### src/rtl/fetch_prefetcher.sv
// rtl/fetch_prefetcher.sv - instruction prefetcher: one-outstanding memory request FSM feeding an instruction FIFO
// Define FETCH_PREFETCH_EN to prefetch up to FIFO_DEPTH entries; otherwise fetch one instruction at a time.
module fetch_prefetcher #(
    parameter int PROGRAM_MEM_ADDR_BITS = 8,
    parameter int PROGRAM_MEM_DATA_BITS = 16,
    parameter int FIFO_DEPTH            = 4
) (
    input  logic                             clk,
    input  logic                             reset,
    input  logic                             enable,
    input  logic                             redirect_valid,
    input  logic [PROGRAM_MEM_ADDR_BITS-1:0] redirect_pc,
    output logic                             mem_read_valid,
    output logic [PROGRAM_MEM_ADDR_BITS-1:0] mem_read_address,
    input  logic                             mem_read_ready,
    input  logic [PROGRAM_MEM_DATA_BITS-1:0] mem_read_data,
    output logic                             instr_valid,
    output logic [PROGRAM_MEM_DATA_BITS-1:0] instr_data,
    output logic [PROGRAM_MEM_ADDR_BITS-1:0] instr_pc,
    input  logic                             instr_ready,
    output logic                             busy
);
    localparam int AW    = PROGRAM_MEM_ADDR_BITS;
    localparam int DW    = PROGRAM_MEM_DATA_BITS;
    localparam int PTR_W = $clog2(FIFO_DEPTH);
    localparam int CNT_W = PTR_W + 1;

    localparam logic [AW-1:0]    PC_ONE  = AW'(1);
    localparam logic [PTR_W-1:0] PTR_ONE = PTR_W'(1);
    localparam logic [CNT_W-1:0] CNT_ONE = CNT_W'(1);
    // Issue happens only from IDLE, so nothing is in flight and occupancy alone bounds the buffer.
`ifdef FETCH_PREFETCH_EN
    localparam logic [CNT_W-1:0] ISSUE_LIMIT = CNT_W'(FIFO_DEPTH);
`else
    localparam logic [CNT_W-1:0] ISSUE_LIMIT = CNT_W'(1);
`endif

    typedef enum logic [1:0] {IDLE, REQ, ACK} state_t;

    state_t           state_q, state_d;
    logic [AW-1:0]    fetch_pc_q, fetch_pc_d;
    logic [AW-1:0]    addr_q, addr_d;
    logic             stale_q, stale_d;
    logic [PTR_W-1:0] rd_ptr_q, rd_ptr_d;
    logic [PTR_W-1:0] wr_ptr_q, wr_ptr_d;
    logic [CNT_W-1:0] count_q, count_d;
    logic             push;
    logic             pop;

    logic [DW-1:0] fifo_data_q [FIFO_DEPTH];
    logic [AW-1:0] fifo_pc_q   [FIFO_DEPTH];

    always_comb begin
        state_d    = state_q;
        fetch_pc_d = fetch_pc_q;
        addr_d     = addr_q;
        stale_d    = stale_q;
        push       = 1'b0;
        case (state_q)
            IDLE: begin
                if (enable && !redirect_valid && (count_q < ISSUE_LIMIT)) begin
                    state_d    = REQ;
                    addr_d     = fetch_pc_q;
                    fetch_pc_d = fetch_pc_q + PC_ONE;
                end
            end
            REQ: begin
                if (mem_read_ready) begin
                    state_d = ACK;
                    push    = !stale_q && !redirect_valid;
                end
            end
            ACK: begin
                if (!mem_read_ready) state_d = IDLE;
            end
            default: state_d = IDLE;
        endcase
        if (redirect_valid) begin
            fetch_pc_d = redirect_pc;
            if (state_q != IDLE) stale_d = 1'b1;
        end
        if (state_d == IDLE) stale_d = 1'b0;
    end

    always_comb begin
        pop      = (count_q != '0) && instr_ready && !redirect_valid;
        rd_ptr_d = rd_ptr_q;
        wr_ptr_d = wr_ptr_q;
        count_d  = count_q;
        if (redirect_valid) begin
            rd_ptr_d = '0;
            wr_ptr_d = '0;
            count_d  = '0;
        end else begin
            if (push) wr_ptr_d = wr_ptr_q + PTR_ONE;
            if (pop)  rd_ptr_d = rd_ptr_q + PTR_ONE;
            case ({push, pop})
                2'b10:   count_d = count_q + CNT_ONE;
                2'b01:   count_d = count_q - CNT_ONE;
                default: count_d = count_q;
            endcase
        end
    end

    always_ff @(posedge clk) begin
        if (reset) begin
            state_q    <= IDLE;
            fetch_pc_q <= '0;
            addr_q     <= '0;
            stale_q    <= 1'b0;
            rd_ptr_q   <= '0;
            wr_ptr_q   <= '0;
            count_q    <= '0;
        end else begin
            state_q    <= state_d;
            fetch_pc_q <= fetch_pc_d;
            addr_q     <= addr_d;
            stale_q    <= stale_d;
            rd_ptr_q   <= rd_ptr_d;
            wr_ptr_q   <= wr_ptr_d;
            count_q    <= count_d;
        end
    end

    // Storage needs no reset: the head is masked to zero whenever the count is zero.
    always_ff @(posedge clk) begin
        if (push) begin
            fifo_data_q[wr_ptr_q] <= mem_read_data;
            fifo_pc_q[wr_ptr_q]   <= addr_q;
        end
    end

    assign mem_read_valid   = (state_q == REQ);
    assign mem_read_address = addr_q;
    assign busy             = (state_q != IDLE);
    assign instr_valid      = (count_q != '0);
    assign instr_data       = instr_valid ? fifo_data_q[rd_ptr_q] : '0;
    assign instr_pc         = instr_valid ? fifo_pc_q[rd_ptr_q] : '0;

endmodule

### config.mk
export PLATFORM = asap7
export DESIGN_NAME = fetch_prefetcher
export DESIGN_NICKNAME = d
export VERILOG_FILES = /design/src/rtl/fetch_prefetcher.sv
export SDC_FILE = /design/constraint.sdc
export NUM_CORES = 1
export LEC_CHECK = 0
export ABC_AREA = 1
export BUFFER_PORTS_ARGS = -buffer_cell BUFx2_ASAP7_75t_R
export CAP_MARGIN = 20
export CELL_PAD_IN_SITES_DETAIL_PLACEMENT = 0
export CELL_PAD_IN_SITES_GLOBAL_PLACEMENT = 1
export CORE_AREA = 2 2 14 17.2
export CORNER = BC
export DETAILED_ROUTE_END_ITERATION = 16
export DIE_AREA = 0 0 16 19.2
export PLACE_DENSITY_LB_ADDON = 0.08
export SYNTH_ARGS = -nofsm -noshare
export SYNTH_HDL_FRONTEND = slang
export SYNTH_SLANG_ARGS = --single-unit
### constraint.sdc
# times in ps, capacitances in fF
create_clock -name clk -period 220 [get_ports clk]
set_input_delay 11 -clock clk [delete_from_list [all_inputs] [get_ports clk]]
set_output_delay 11 -clock clk [all_outputs]
set_load 5 [all_outputs]
Word level (Yosys, flattened, before mapping)
Memory sizes are Yosys's and may differ from the RTL's. A register that Yosys moved wholly into a read port is not among the register bits.
Cells that the tools add are included.
{"block": "totals", "ff_bits": 26, "latchBits": 0, "ram_bits": 96, "rom_bits": 0, "input_bits": 30, "out_inout_bits": 35, "wordCells": 56, "mem_count": 2}
{"block": "classes", "n_addsub": 5, "mul": 0, "div": 0, "magnitude_cmp": 1, "eq_ne": 4, "n_shift": 0, "n_mux": 18, "bitwise": 0, "n_reduce_logical": 19}
{"name": "fifo_data_q", "depth": 4, "word_bits": 16, "read_ports": 1, "rd_ports_with_merged_regs": 1, "write_ports": 1, "line": "50", "source": "logic [DW-1:0] fifo_data_q [FIFO_DEPTH];"}
{"name": "fifo_pc_q", "depth": 4, "word_bits": 8, "read_ports": 1, "rd_ports_with_merged_regs": 1, "write_ports": 1, "line": "51", "source": "logic [AW-1:0] fifo_pc_q [FIFO_DEPTH];"}
{"cell": "two-way mux 8 bit", "count": 4}
{"cell": "two-way mux 16 bit", "count": 1}
{"cell": "two-way mux 2 bit", "count": 7}
{"cell": "adder 8 x 1 -> 8 bit, second input constant", "count": 1}
{"cell": "nonzero test 2 bit", "count": 4}
{"cell": "one-hot mux 2 bit (3 select lines)", "count": 1}
{"cell": "one-hot mux 3 bit (2 select lines)", "count": 1}
{"cell": "AND reduction 2 bit", "count": 3}
{"cell": "logical AND 1 bit", "count": 5}
{"cell": "adder 2 x 1 -> 2 bit, second input constant", "count": 2}
{"cell": "== test 2 x 1 -> 1 bit, second input constant", "count": 2}
{"cell": "== test 2 bit, second input constant", "count": 2}
{"cell": "logical NOT 2 bit", "count": 2}
{"cell": "two-way mux 1 bit", "count": 4}
{"cell": "OR reduction 2 bit", "count": 2}
{"cell": "adder 3 x 1 -> 3 bit, second input constant", "count": 1}
{"cell": "less-than comparator 3 x 1 -> 1 bit, second input constant", "count": 1}
{"cell": "nonzero test 3 bit", "count": 1}
{"cell": "subtractor 3 x 1 -> 3 bit, second input constant", "count": 1}
{"cell": "logical NOT 1 bit", "count": 2}

Longest topological paths before layout
Gate-level depths: netlist (run 1).
{"block": "depth", "ltp_word": 7, "mapped_depth": 9, "ltp_nobuf": 8}

Worst setup path after synthesis (run 1)
OpenSTA, ideal clock, no wires.
{"block": "synth_path", "kind": "register to register", "startpoint": "register state_q[1]", "endpoint": "memory fifo_data_q[1][10] in the netlist's numbering", "setup_time_ps": 10.9, "t_arrival_ps": 181.0, "t_required_ps": 209.1, "setup_slack_ps": 28.0, "path_stages_with_launch": 10, "path_buffers": 1, "period_less_slack_ps": 192.0, "path_cell_list": "DFFHQNx1 -> INVx3 -> NOR2x2 -> NAND2x2 -> INVx4 -> NAND2x2 -> NOR2x2 -> BUFx6f -> NAND2x1 -> OAI21x1"}
{"block": "synth_between", "elab_chain_len": 4}
{"item": "start: declaration", "line": "40", "source": "state_t state_q, state_d;"}
{"item": "start signal: assignment", "line": "115", "source": "state_q <= state_d;"}
{"item": "== test 2 x 1 -> 1 bit"}
{"item": "net mem_read_valid", "line": "13", "source": "output logic mem_read_valid,"}
{"item": "two-way mux 1 bit", "line": "59", "source": "case (state_q)"}
{"item": "two-way mux 1 bit", "line": "127", "source": "if (push) begin"}
{"item": "two-way mux 1 bit (implied by the code)", "line": "128", "source": "fifo_data_q[wr_ptr_q] <= mem_read_data;"}
{"item": "end: declaration", "line": "50"}
The timed path passes the listed nets, and every way through them passes these cells.

==> results of run 1 <==
[layer usage]
| layer | vias up | GRT usage, % | routed length [um] | part of all wire (%) |
|---|---|---|---|---|
| M1 | 2461 | - | - | - |
| M2 | 3256 | 15.5 | 694 | 39 |
| M3 | 232 | 15.8 | 920 | 52 |
| M4 | 45 | 2.51 | 132 | 7.4 |
| M5 | 0 | 1.97 | 38 | 2.1 |
| M6 | 0 | 0 | 0 | 0 |
| M7 | - | 0 | 0 | 0 |
[sequential cells by signal, indices dropped and copies added (netlist names), named ones only]
| register | cells |
|---|---|
| fifo_data_q | 64 |
| count_q | 3 |
| state_q | 2 |
| rd_ptr_q | 2 |
| mem_read_address | 8 |
| fetch_pc_q | 8 |
| wr_ptr_q | 2 |
| stale_q | 1 |
| fifo_pc_q | 32 |
[stage by stage]
step                      TNS, ps  hold slack, ps
after floorplan                 0            12.7
after global placement          0            27.9
after detailed placement        0            28.0
after CTS                   -42.8            2.69
after global routing         -210            2.29
final                       -50.5            2.45
[worst reg2reg max path: stages, from the launching register on]
cell and delay [ps]:
DFFHQNx1 48, NAND2x1 26, NOR2x1 19, NAND2x1 13
INVx1 34, AOI22x1 22, BUFx2 17, AOI21x1 7
BUFx2 15
[cell families after synthesis]
logic type | synth area share, %
compound gates | 33.0
simple gates | 16.4
flops | 42.7
buf+inv | 6.22
xor+xnor | 1.70
[layout by cell type, fill, tap and decap left out, types with 3 or more instances in the layout]
cell type | netlist | routed
INVx2 | 6 | 8
OR3x2 | 0 | 3
OAI21x1 | 29 | 29
OA21x2 | 14 | 14
AND3x1 | 4 | 4
NAND2x2 | 5 | 5
NOR2x1 | 84 | 84
AO21x1 | 99 | 99
NAND2x1 | 40 | 40
BUFx6f | 2 | 12
BUFx10 | 0 | 17
BUFx12 | 0 | 5
BUFx2 | 25 | 152
INVx1 | 29 | 26
AOI21x1 | 111 | 111
NOR2x2 | 3 | 3
AOI22x1 | 8 | 8
NAND3x1 | 3 | 3
BUFx3 | 10 | 40
DFFHQNx1 | 124 | 121
BUFx12f | 1 | 5
DFFHQNx2 | 0 | 3
XOR2x2 | 8 | 8
BUFx4f | 2 | 5
[report_power, final]
part           leakage [nW]  internal (mW)  switching [mW]
combinational          51.0          0.168           0.148
clock                  5.74          0.762           0.344
sequential             17.1          0.962          0.0509
total                  73.8           1.89           0.543
[worst min path at each step]
stage / startpoint / end / slack [ps] / cells past startpoint
3_5_place_dp: redirect_pc[1] / fetch_pc_q[1] / 28 / 3
3_3_place_gp: redirect_pc[1] / fetch_pc_q[1] / 28 / 3
6_report: mem_read_data[5] / fifo_data_q[2][5] / 2 / 6
5_1_grt: mem_read_data[5] / fifo_data_q[2][5] / 2 / 6
4_1_cts: mem_read_data[1] / fifo_data_q[3][1] / 3 / 6
2_1_floorplan: mem_read_ready / state_q[1] / 13 / 1
[cells in the mapped netlist, drive strengths merged]
library cell / n / area (sq um)
AND2: 2 / 0.175
AND3: 4 / 0.350
AND4: 1 / 0.102
AO21: 99 / 8.66
AOI21: 111 / 12.9
AOI211: 2 / 0.350
AOI22: 8 / 1.17
BUF: 40 / 3.48
DFFHQN: 124 / 36.2
INV: 37 / 1.78
NAND2: 45 / 4.23
NAND3: 3 / 0.481
NOR2: 87 / 7.79
NOR3: 2 / 0.321
OA21: 14 / 1.43
OAI21: 29 / 3.38
OR2: 1 / 0.0875
OR3: 4 / 0.350
XNOR2: 1 / 0.160
XOR2: 8 / 1.28
[timing repair]
item | in CTS | in global routing
cloned | 4 | 0
setup endpoints to repair | 25 | 25
setup buffers | 8 | 1
gates resized for setup | 52 | 4
endpoints found under the hold margin | 80 | 0
pin swaps | 8 | 6
hold buffers | 110 | 0
[final cells by class]
class / instances / share of cell area [%]
Clock buffer: 31 / 5.62
Inverter: 37 / 1.69
Multi-Input combinational cell: 421 / 40.0
Sequential cell: 124 / 33.4
Tap cell: 110 / 2.96
Timing Repair Buffer: 208 / 16.4
==> flow_summary.ini, run 1 <==
[grt]
overflow = 0
grt_max_degree = 35
grt_first_pass_wirelength_um = 2930
grt_pass1_vias = 5856
grt_util_all_layers_pct = 7.38

[sta]
worst_pin_slew_ps = 79.3
period_minus_slack_ps = 225
maxSlewViolCount = 0
rsz0062_at_grt = yes
setup_viol = 19
slew_headroom_pct = 75.2
skew_ps = 4.67
finalHoldViolCount = 0
fmax_ghz = 4.44
setup_slack_ps = -5.10
fin_crit_sh_pct = 102

[setup_path]
crit_buf_inv = 3
cpMaxStageDelayCell = DFFHQNx2
r2r_start = state_q[1]
slowest_delay_ps = 47
path_depth = 6
timing.critical_path.to = instr_pc[4]
r2r-end = fetch_pc_q[1]
required_ps = 209
r2r_cells = 8
start_kind = flip-flop
crit_type = flip-flop to output pin
path_cells = BUFx6f, BUFx12f, AO21x1, AO21x1, AOI21x1, BUFx3
crit_path_frequent_cell = AO21x1
critPathMaxFanout = 12
arrival_ps = 214
end_kind = output pin
cpLargestDelayFamily = buffers and inverters
ff2ff_setup_slack_ps = 13

[clock_tree]
htreeDepth = 4
clk_latency_ps = 62
clk_pin_slew_ps = 11
numClockSinks = 124
cts_tree = done
cts_root_buf = BUFx4
clockBufferDepth = 2
cts_made_buffers = 17

[run]
cap_viol_max_count = 0

[final_layout]
stdcell_area_sq_um = 108
final_core_util_pct = 61.2
final_cells = 931
drive_above_1_share_pct = 35.3
area_growth_pct = 28.0
diodes = 0
filler_cell_count = 961
regArea_sq_um = 36.2
fin_nets = 839
multi_input_area_sq_um = 43.3

[power_and_ir_drop]
power_density_mw_per_mm2 = 22500
p_total_mw = 2.43
irDropWorstVdd_mv = 6.14
leakage_nw = 73.8

[logic_synthesis]
ys_ff_latch = 124
synthCells = 622
synth.net_count = 652
ys_warn_count = 1
ys_seq_area_share_pct = 42.7
synth.distinct_cells = 29
synthesis.area_sq_um = 84.7
syn_area_per_cell_sq_um = 0.136

[routing]
postRouteAntennaNets = 0
drt-initial-drc-count = 103
drc = 0
vias = 5994
firstDrtPassIters = 3
wl_per_cell_um = 1.92
routed_wl_um = 1790
routed_via_density = 6.44

[placed_design]
post-place-ws_ps = 27.7
globalplace.congestion = 0.530
post-dp-hpwl_um = 1150
placed_cell_area_sq_um = 91.5
portBuffers = 64
dp_cells = 777

[die]
die_x_um = 16
dieArea_sq_um = 307
ioPinCount = 65
start_util_pct = 47.8
core_sq_um = 177
rows = 55
chipHeight_um = 19.2

[min_path]
hold_path.class = primary input to flip-flop

[status]
violations = negative setup slack
outcome = finished, violations left
Power figures use the tool's default switching activity.
==> inputs of run 2 (changes only) <==
--- a/config.mk
+++ b/config.mk
@@ -10,11 +10,12 @@
 export CAP_MARGIN = 20
 export CELL_PAD_IN_SITES_DETAIL_PLACEMENT = 0
 export CELL_PAD_IN_SITES_GLOBAL_PLACEMENT = 1
-export CORE_AREA = 2 2 14 17.2
+export CORE_AREA = 2 2 18 13.5
 export CORNER = BC
 export DETAILED_ROUTE_END_ITERATION = 16
-export DIE_AREA = 0 0 16 19.2
+export DIE_AREA = 0 0 20 15.5
 export PLACE_DENSITY_LB_ADDON = 0.08
+export REMOVE_ABC_BUFFERS = 1
 export SYNTH_ARGS = -nofsm -noshare
 export SYNTH_HDL_FRONTEND = slang
 export SYNTH_SLANG_ARGS = --single-unit
==> flow_summary.ini, run 2 (same netlist as run 1, synthesis figures left out) <==
[setup_path]
end_kind = output pin
required_ps = 209
r2r_start = state_q[1]
path_cells = BUFx3, BUFx6f, AO21x1, AO21x1, AOI21x1, BUFx2
cpMaxStageDelayCell = DFFHQNx1
r2r-end = fifo_data_q[3][11]
slowest_delay_ps = 41
r2r_cells = 8
critPathMaxFanout = 12
crit_buf_inv = 3
crit_path_frequent_cell = AO21x1
ff2ff_setup_slack_ps = 17
crit_type = flip-flop to output pin
start_kind = flip-flop
arrival_ps = 208
cpLargestDelayFamily = buffers and inverters

[power_and_ir_drop]
irDropWorstVdd_mv = 10.4
leakage_nw = 71.3
p_total_mw = 2.36
power_density_mw_per_mm2 = 22300

[clock_tree]
cts_root_buf = BUFx4
clk_pin_slew_ps = 12
cts_tree = done
htreeDepth = 4
clockBufferDepth = 2
numClockSinks = 124
cts_made_buffers = 17
clk_latency_ps = 62

[min_path]
holdCritStartpoint = mem_read_data[10]
min_to = fifo_data_q[2][10]
hold_depth = 6
hold_path.class = primary input to flip-flop

[die]
start_util_pct = 46.9
die_x_um = 20
dieArea_sq_um = 310
chipHeight_um = 15.5
core_sq_um = 181
ioPinCount = 65
rows = 42

[placed_design]
dp_cells = 752
placed_cell_area_sq_um = 90.8
portBuffers = 64
post-dp-hpwl_um = 1150
globalplace.congestion = 0.527

[routing]
routed_wl_um = 1850
postRouteAntennaNets = 0
routed_via_density = 6.86
drc = 0
vias = 6169
drt-initial-drc-count = 84
firstDrtPassIters = 2
wl_per_cell_um = 2.05

[sta]
finalHoldViolCount = 0
period_minus_slack_ps = 219
maxSlewViolCount = 0
setup_viol = 0
rsz0062_at_grt = yes
whs_ps = 3.08
fin_crit_sh_pct = 99.8
slew_headroom_pct = 73.7
fmax_ghz = 4.56
skew_ps = 3.11
worst_pin_slew_ps = 84.1

[final_layout]
top_register = fifo_data_q
fin_nets = 833
final_core_util_pct = 58.6
final_cell_mix = BUFx2, DFFHQNx1, AOI21x1, AO21x1, NOR2x1
area_growth_pct = 25.1
reg_top3 = fifo_data_q (64), fifo_pc_q (32)
final_cells = 899
drive_above_1_share_pct = 34.6
stdcell_area_sq_um = 106
largest_register_ffs = 64
diodes = 0
final_common_cell = BUFx2

[grt]
grt_first_pass_wirelength_um = 2950
overflow = 0
grt_max_degree = 25
grt_util_all_layers_pct = 7.30
grt_pass1_vias = 5792

[run]
cap_viol_max_count = 0

[status]
outcome = complete, no violations
## run 2: timing repair
action / CTS / global route
gates resized for setup: 40 / 7
endpoints found under the hold margin: 82 / 0
cloned: 4 / 1
endpoints found under the setup margin: 25 / 25
hold buffers: 108 / 0
setup buffers: 3 / 0
## run 2: final cells by class
type,count,area (sq um)
clock buffers,29,5.42
fillers,976,74.7
multi-input cells,421,43.3
well taps,84,2.45
clock inverters,2,0.146
flip-flops and latches,124,36.2
repair buffers,202,16.6
inverters,37,1.81
## run 2: worst max-delay path by stage
stage                     cells past startpoint        from  slack, ps                 end
after floorplan                               4   flip-flop       -112       instr_data[0]
after global placement                        9  state_q[1]         23  fifo_data_q[1][11]
after detailed placement                      9  state_q[1]         19  fifo_data_q[1][11]
after CTS                                     6   flip-flop         -1         instr_pc[7]
after global routing                          6   flip-flop         -9       instr_data[5]
final                                         6   flip-flop        0.5      instr_data[15]
## run 2: report_power, final
| part | switching [mW] | total (mW) | internal, mW |
|---|---|---|---|
| registers | 0.0500 | 1.01 | 0.961 |
| clock network | 0.354 | 1.03 | 0.675 |
| logic | 0.151 | 0.317 | 0.166 |
| total | 0.555 | 2.36 | 1.80 |
## run 2: per-layer routing
layer	routed length [um]	vias up	track usage [%]	part of all wire [%]
M1	-	2449	-	-
M2	786	3380	17.3	43
M3	853	286	13.8	46
M4	152	54	2.42	8.2
M5	53	0	2.00	2.9
M6	0	0	0	0
M7	0	-	0	0
## run 2: tightest hold or removal path, stage by stage
cell and delay, ps:
BUFx2 10, BUFx2 12, BUFx2 12, BUFx2 16, NOR2x1 9, AOI21x1 6
## run 2: through the flow
| step | setup TNS [ps] | setup WS [ps] |
|---|---|---|
| global route | -159 | -8.57 |
| finish | 0 | 0.510 |
| global placement | 0 | 22.8 |
| CTS | -3.57 | -1.04 |
| floorplan | -9410 | -112 |
| detailed placement | 0 | 19.1 |
==> inputs of run 3 (changes only) <==
--- a/config.mk
+++ b/config.mk
@@ -10,10 +10,11 @@
 export CAP_MARGIN = 20
 export CELL_PAD_IN_SITES_DETAIL_PLACEMENT = 0
 export CELL_PAD_IN_SITES_GLOBAL_PLACEMENT = 1
-export CORE_AREA = 2 2 18 13.5
+export CORE_AREA = 2 2 17.9 13.3
 export CORNER = BC
+export CTS_BUF_LIST = BUFx2_ASAP7_75t_R
 export DETAILED_ROUTE_END_ITERATION = 16
-export DIE_AREA = 0 0 20 15.5
+export DIE_AREA = 0 0 19.9 15.3
 export PLACE_DENSITY_LB_ADDON = 0.08
 export REMOVE_ABC_BUFFERS = 1
 export SYNTH_ARGS = -nofsm -noshare
==> flow_summary.ini, run 3 (same netlist as run 1, synthesis figures left out) <==
[sta]
maxSlewViolCount = 0
fmax_ghz = 4.38
finalHoldViolCount = 0
setup_slack_ps = -8.43
rsz0062_at_grt = yes
fin_crit_sh_pct = 104
finalSetupTns_ps = -95.8
slew_headroom_pct = 73.1
worst_pin_slew_ps = 86.1
setup_viol = 21
skew_ps = 4.69
period_minus_slack_ps = 228

[die]
start_util_pct = 48.3
rows = 41
core_sq_um = 175
ioPinCount = 65
chipHeight_um = 15.3
dieArea_sq_um = 304
die_x_um = 19.9

[final_layout]
diodes = 0
drive_above_1_share_pct = 35.3
largest_register_ffs = 64
area_growth_pct = 21.7
fin_nets = 839
final_cell_mix = BUFx2, DFFHQNx1, AOI21x1, AO21x1, NOR2x1
filler_cell_count = 993
reg_top3 = fifo_data_q (64), fifo_pc_q (32)
final_common_cell = BUFx2
top_register = fifo_data_q
final_core_util_pct = 58.9

[setup_path]
start_kind = flip-flop
crit_type = flip-flop to output pin
end_kind = output pin
path_cells = BUFx3, AO21x1, AO21x1, AOI21x1, BUFx3
cpLargestDelayFamily = compound AO/OA/AOI/OAI gates
slowest_delay_ps = 41
arrival_ps = 217
cpMaxStageDelayCell = DFFHQNx1
required_ps = 209
critPathMaxFanout = 24
crit_buf_inv = 2

[clock_tree]
clk_pin_slew_ps = 26
cts_root_buf = BUFx2
clk_latency_ps = 58
clockBufferDepth = 2
cts_made_buffers = 17
htreeDepth = 4
numClockSinks = 124
cts_tree = done

[power_and_ir_drop]
p_total_mw = 1.79
pwr-share-seq_pct = 55.8
p_sw_share_pct = 30.1
switching_power_mw = 0.541
leakage_nw = 67.9
p_clk_share_pct = 26.3
combPwrFrac_pct = 17.8
intPower_mw = 1.25
power_density_mw_per_mm2 = 17400
irDropWorstVdd_mv = 7.98

[placed_design]
post-dp-hpwl_um = 1140
portBuffers = 64
globalplace.congestion = 0.532

[grt]
grt_first_pass_wirelength_um = 2900
gr-usage-m2_pct = 18.1
overflow = 0
grt_util_m4_pct = 2.90
grt_util_all_layers_pct = 7.45
grt_busiest_layer = M2
grt_pass1_vias = 5822
grt_max_degree = 29
grtUsagem3_pct = 13.9

[routing]
drt-initial-drc-count = 130
wl_per_cell_um = 2.03
vias = 6224
firstDrtPassIters = 4
routed_wl_um = 1840
drc = 0
postRouteAntennaNets = 0
routed_via_density = 6.88

[status]
violations = negative setup slack
outcome = finished, violations left

[run]
cap_viol_max_count = 0

[min_path]
hold_path.class = primary input to flip-flop
run 3: final cells by class:
class | count | area, sq um | share of cell area, %
clock inverter | 15 | 1.04 | 1.00
sequential | 124 | 36.2 | 35.1
clock buffer | 17 | 1.24 | 1.20
timing repair buffer | 208 | 17.1 | 16.6
inverter | 37 | 1.82 | 1.77
tap | 82 | 2.39 | 2.32
multi-input combinational | 421 | 43.3 | 42.0
run 3: tightest hold or removal path, stage by stage:
cell	delay (ps)
BUFx2	10
BUFx2	12
BUFx2	12
BUFx2	16
NOR2x1	9
AOI21x1	6
run 3: path summary, 6_finish.rpt:
path	start	end	slack [ps]	cells after the start
worst max register to register	state_q[1]	fifo_data_q[0][13]	14	8
worst max-delay path	flip-flop	instr_data[9]	-8	5
worst min register to register	fifo_pc_q[1][7]	fifo_pc_q[1][7]	35	1
worst min-delay path	mem_read_data[10]	fifo_data_q[2][10]	4	6
run 3: metal layers:
layer / vias to the layer above / wire length [um]
M1: 2462 / -
M2: 3442 / 778
M3: 263 / 839
M4: 57 / 169
M5: 0 / 52
M6: 0 / 0
M7: - / 0
run 3: what timing repair did:
item	in CTS	in global routing
hold buffers	108	5
gates resized for setup	47	3
pin swaps	4	1
endpoints found under the hold margin	82	8
setup buffers	5	4
cloned	4	0
setup endpoints to repair	25	25
run 3: through the flow:
stage | instances | hold slack, ps | worst slack, ps | instance area [sq um]
floorplan | 582 | 5.73 | -112 | 81.2
global placement | 746 | 27.8 | 26.9 | 90.3
detailed placement | 746 | 28.2 | 23.6 | 90.3
CTS | 895 | 1.48 | -3.87 | 102
global route | 904 | 0.0868 | -15.3 | 103
finish | 904 | 4.28 | -8.43 | 103
run 3: power groups by stage:
stage                     clock (mW)  combinational [mW]  sequential (mW)
final                          0.472               0.320             1.00
after CTS                      0.476               0.319             1.00
after detailed placement           0               0.279             1.04
after floorplan                    0               0.222             1.03
after global routing           0.502               0.335             1.01
after global placement             0               0.277             1.04
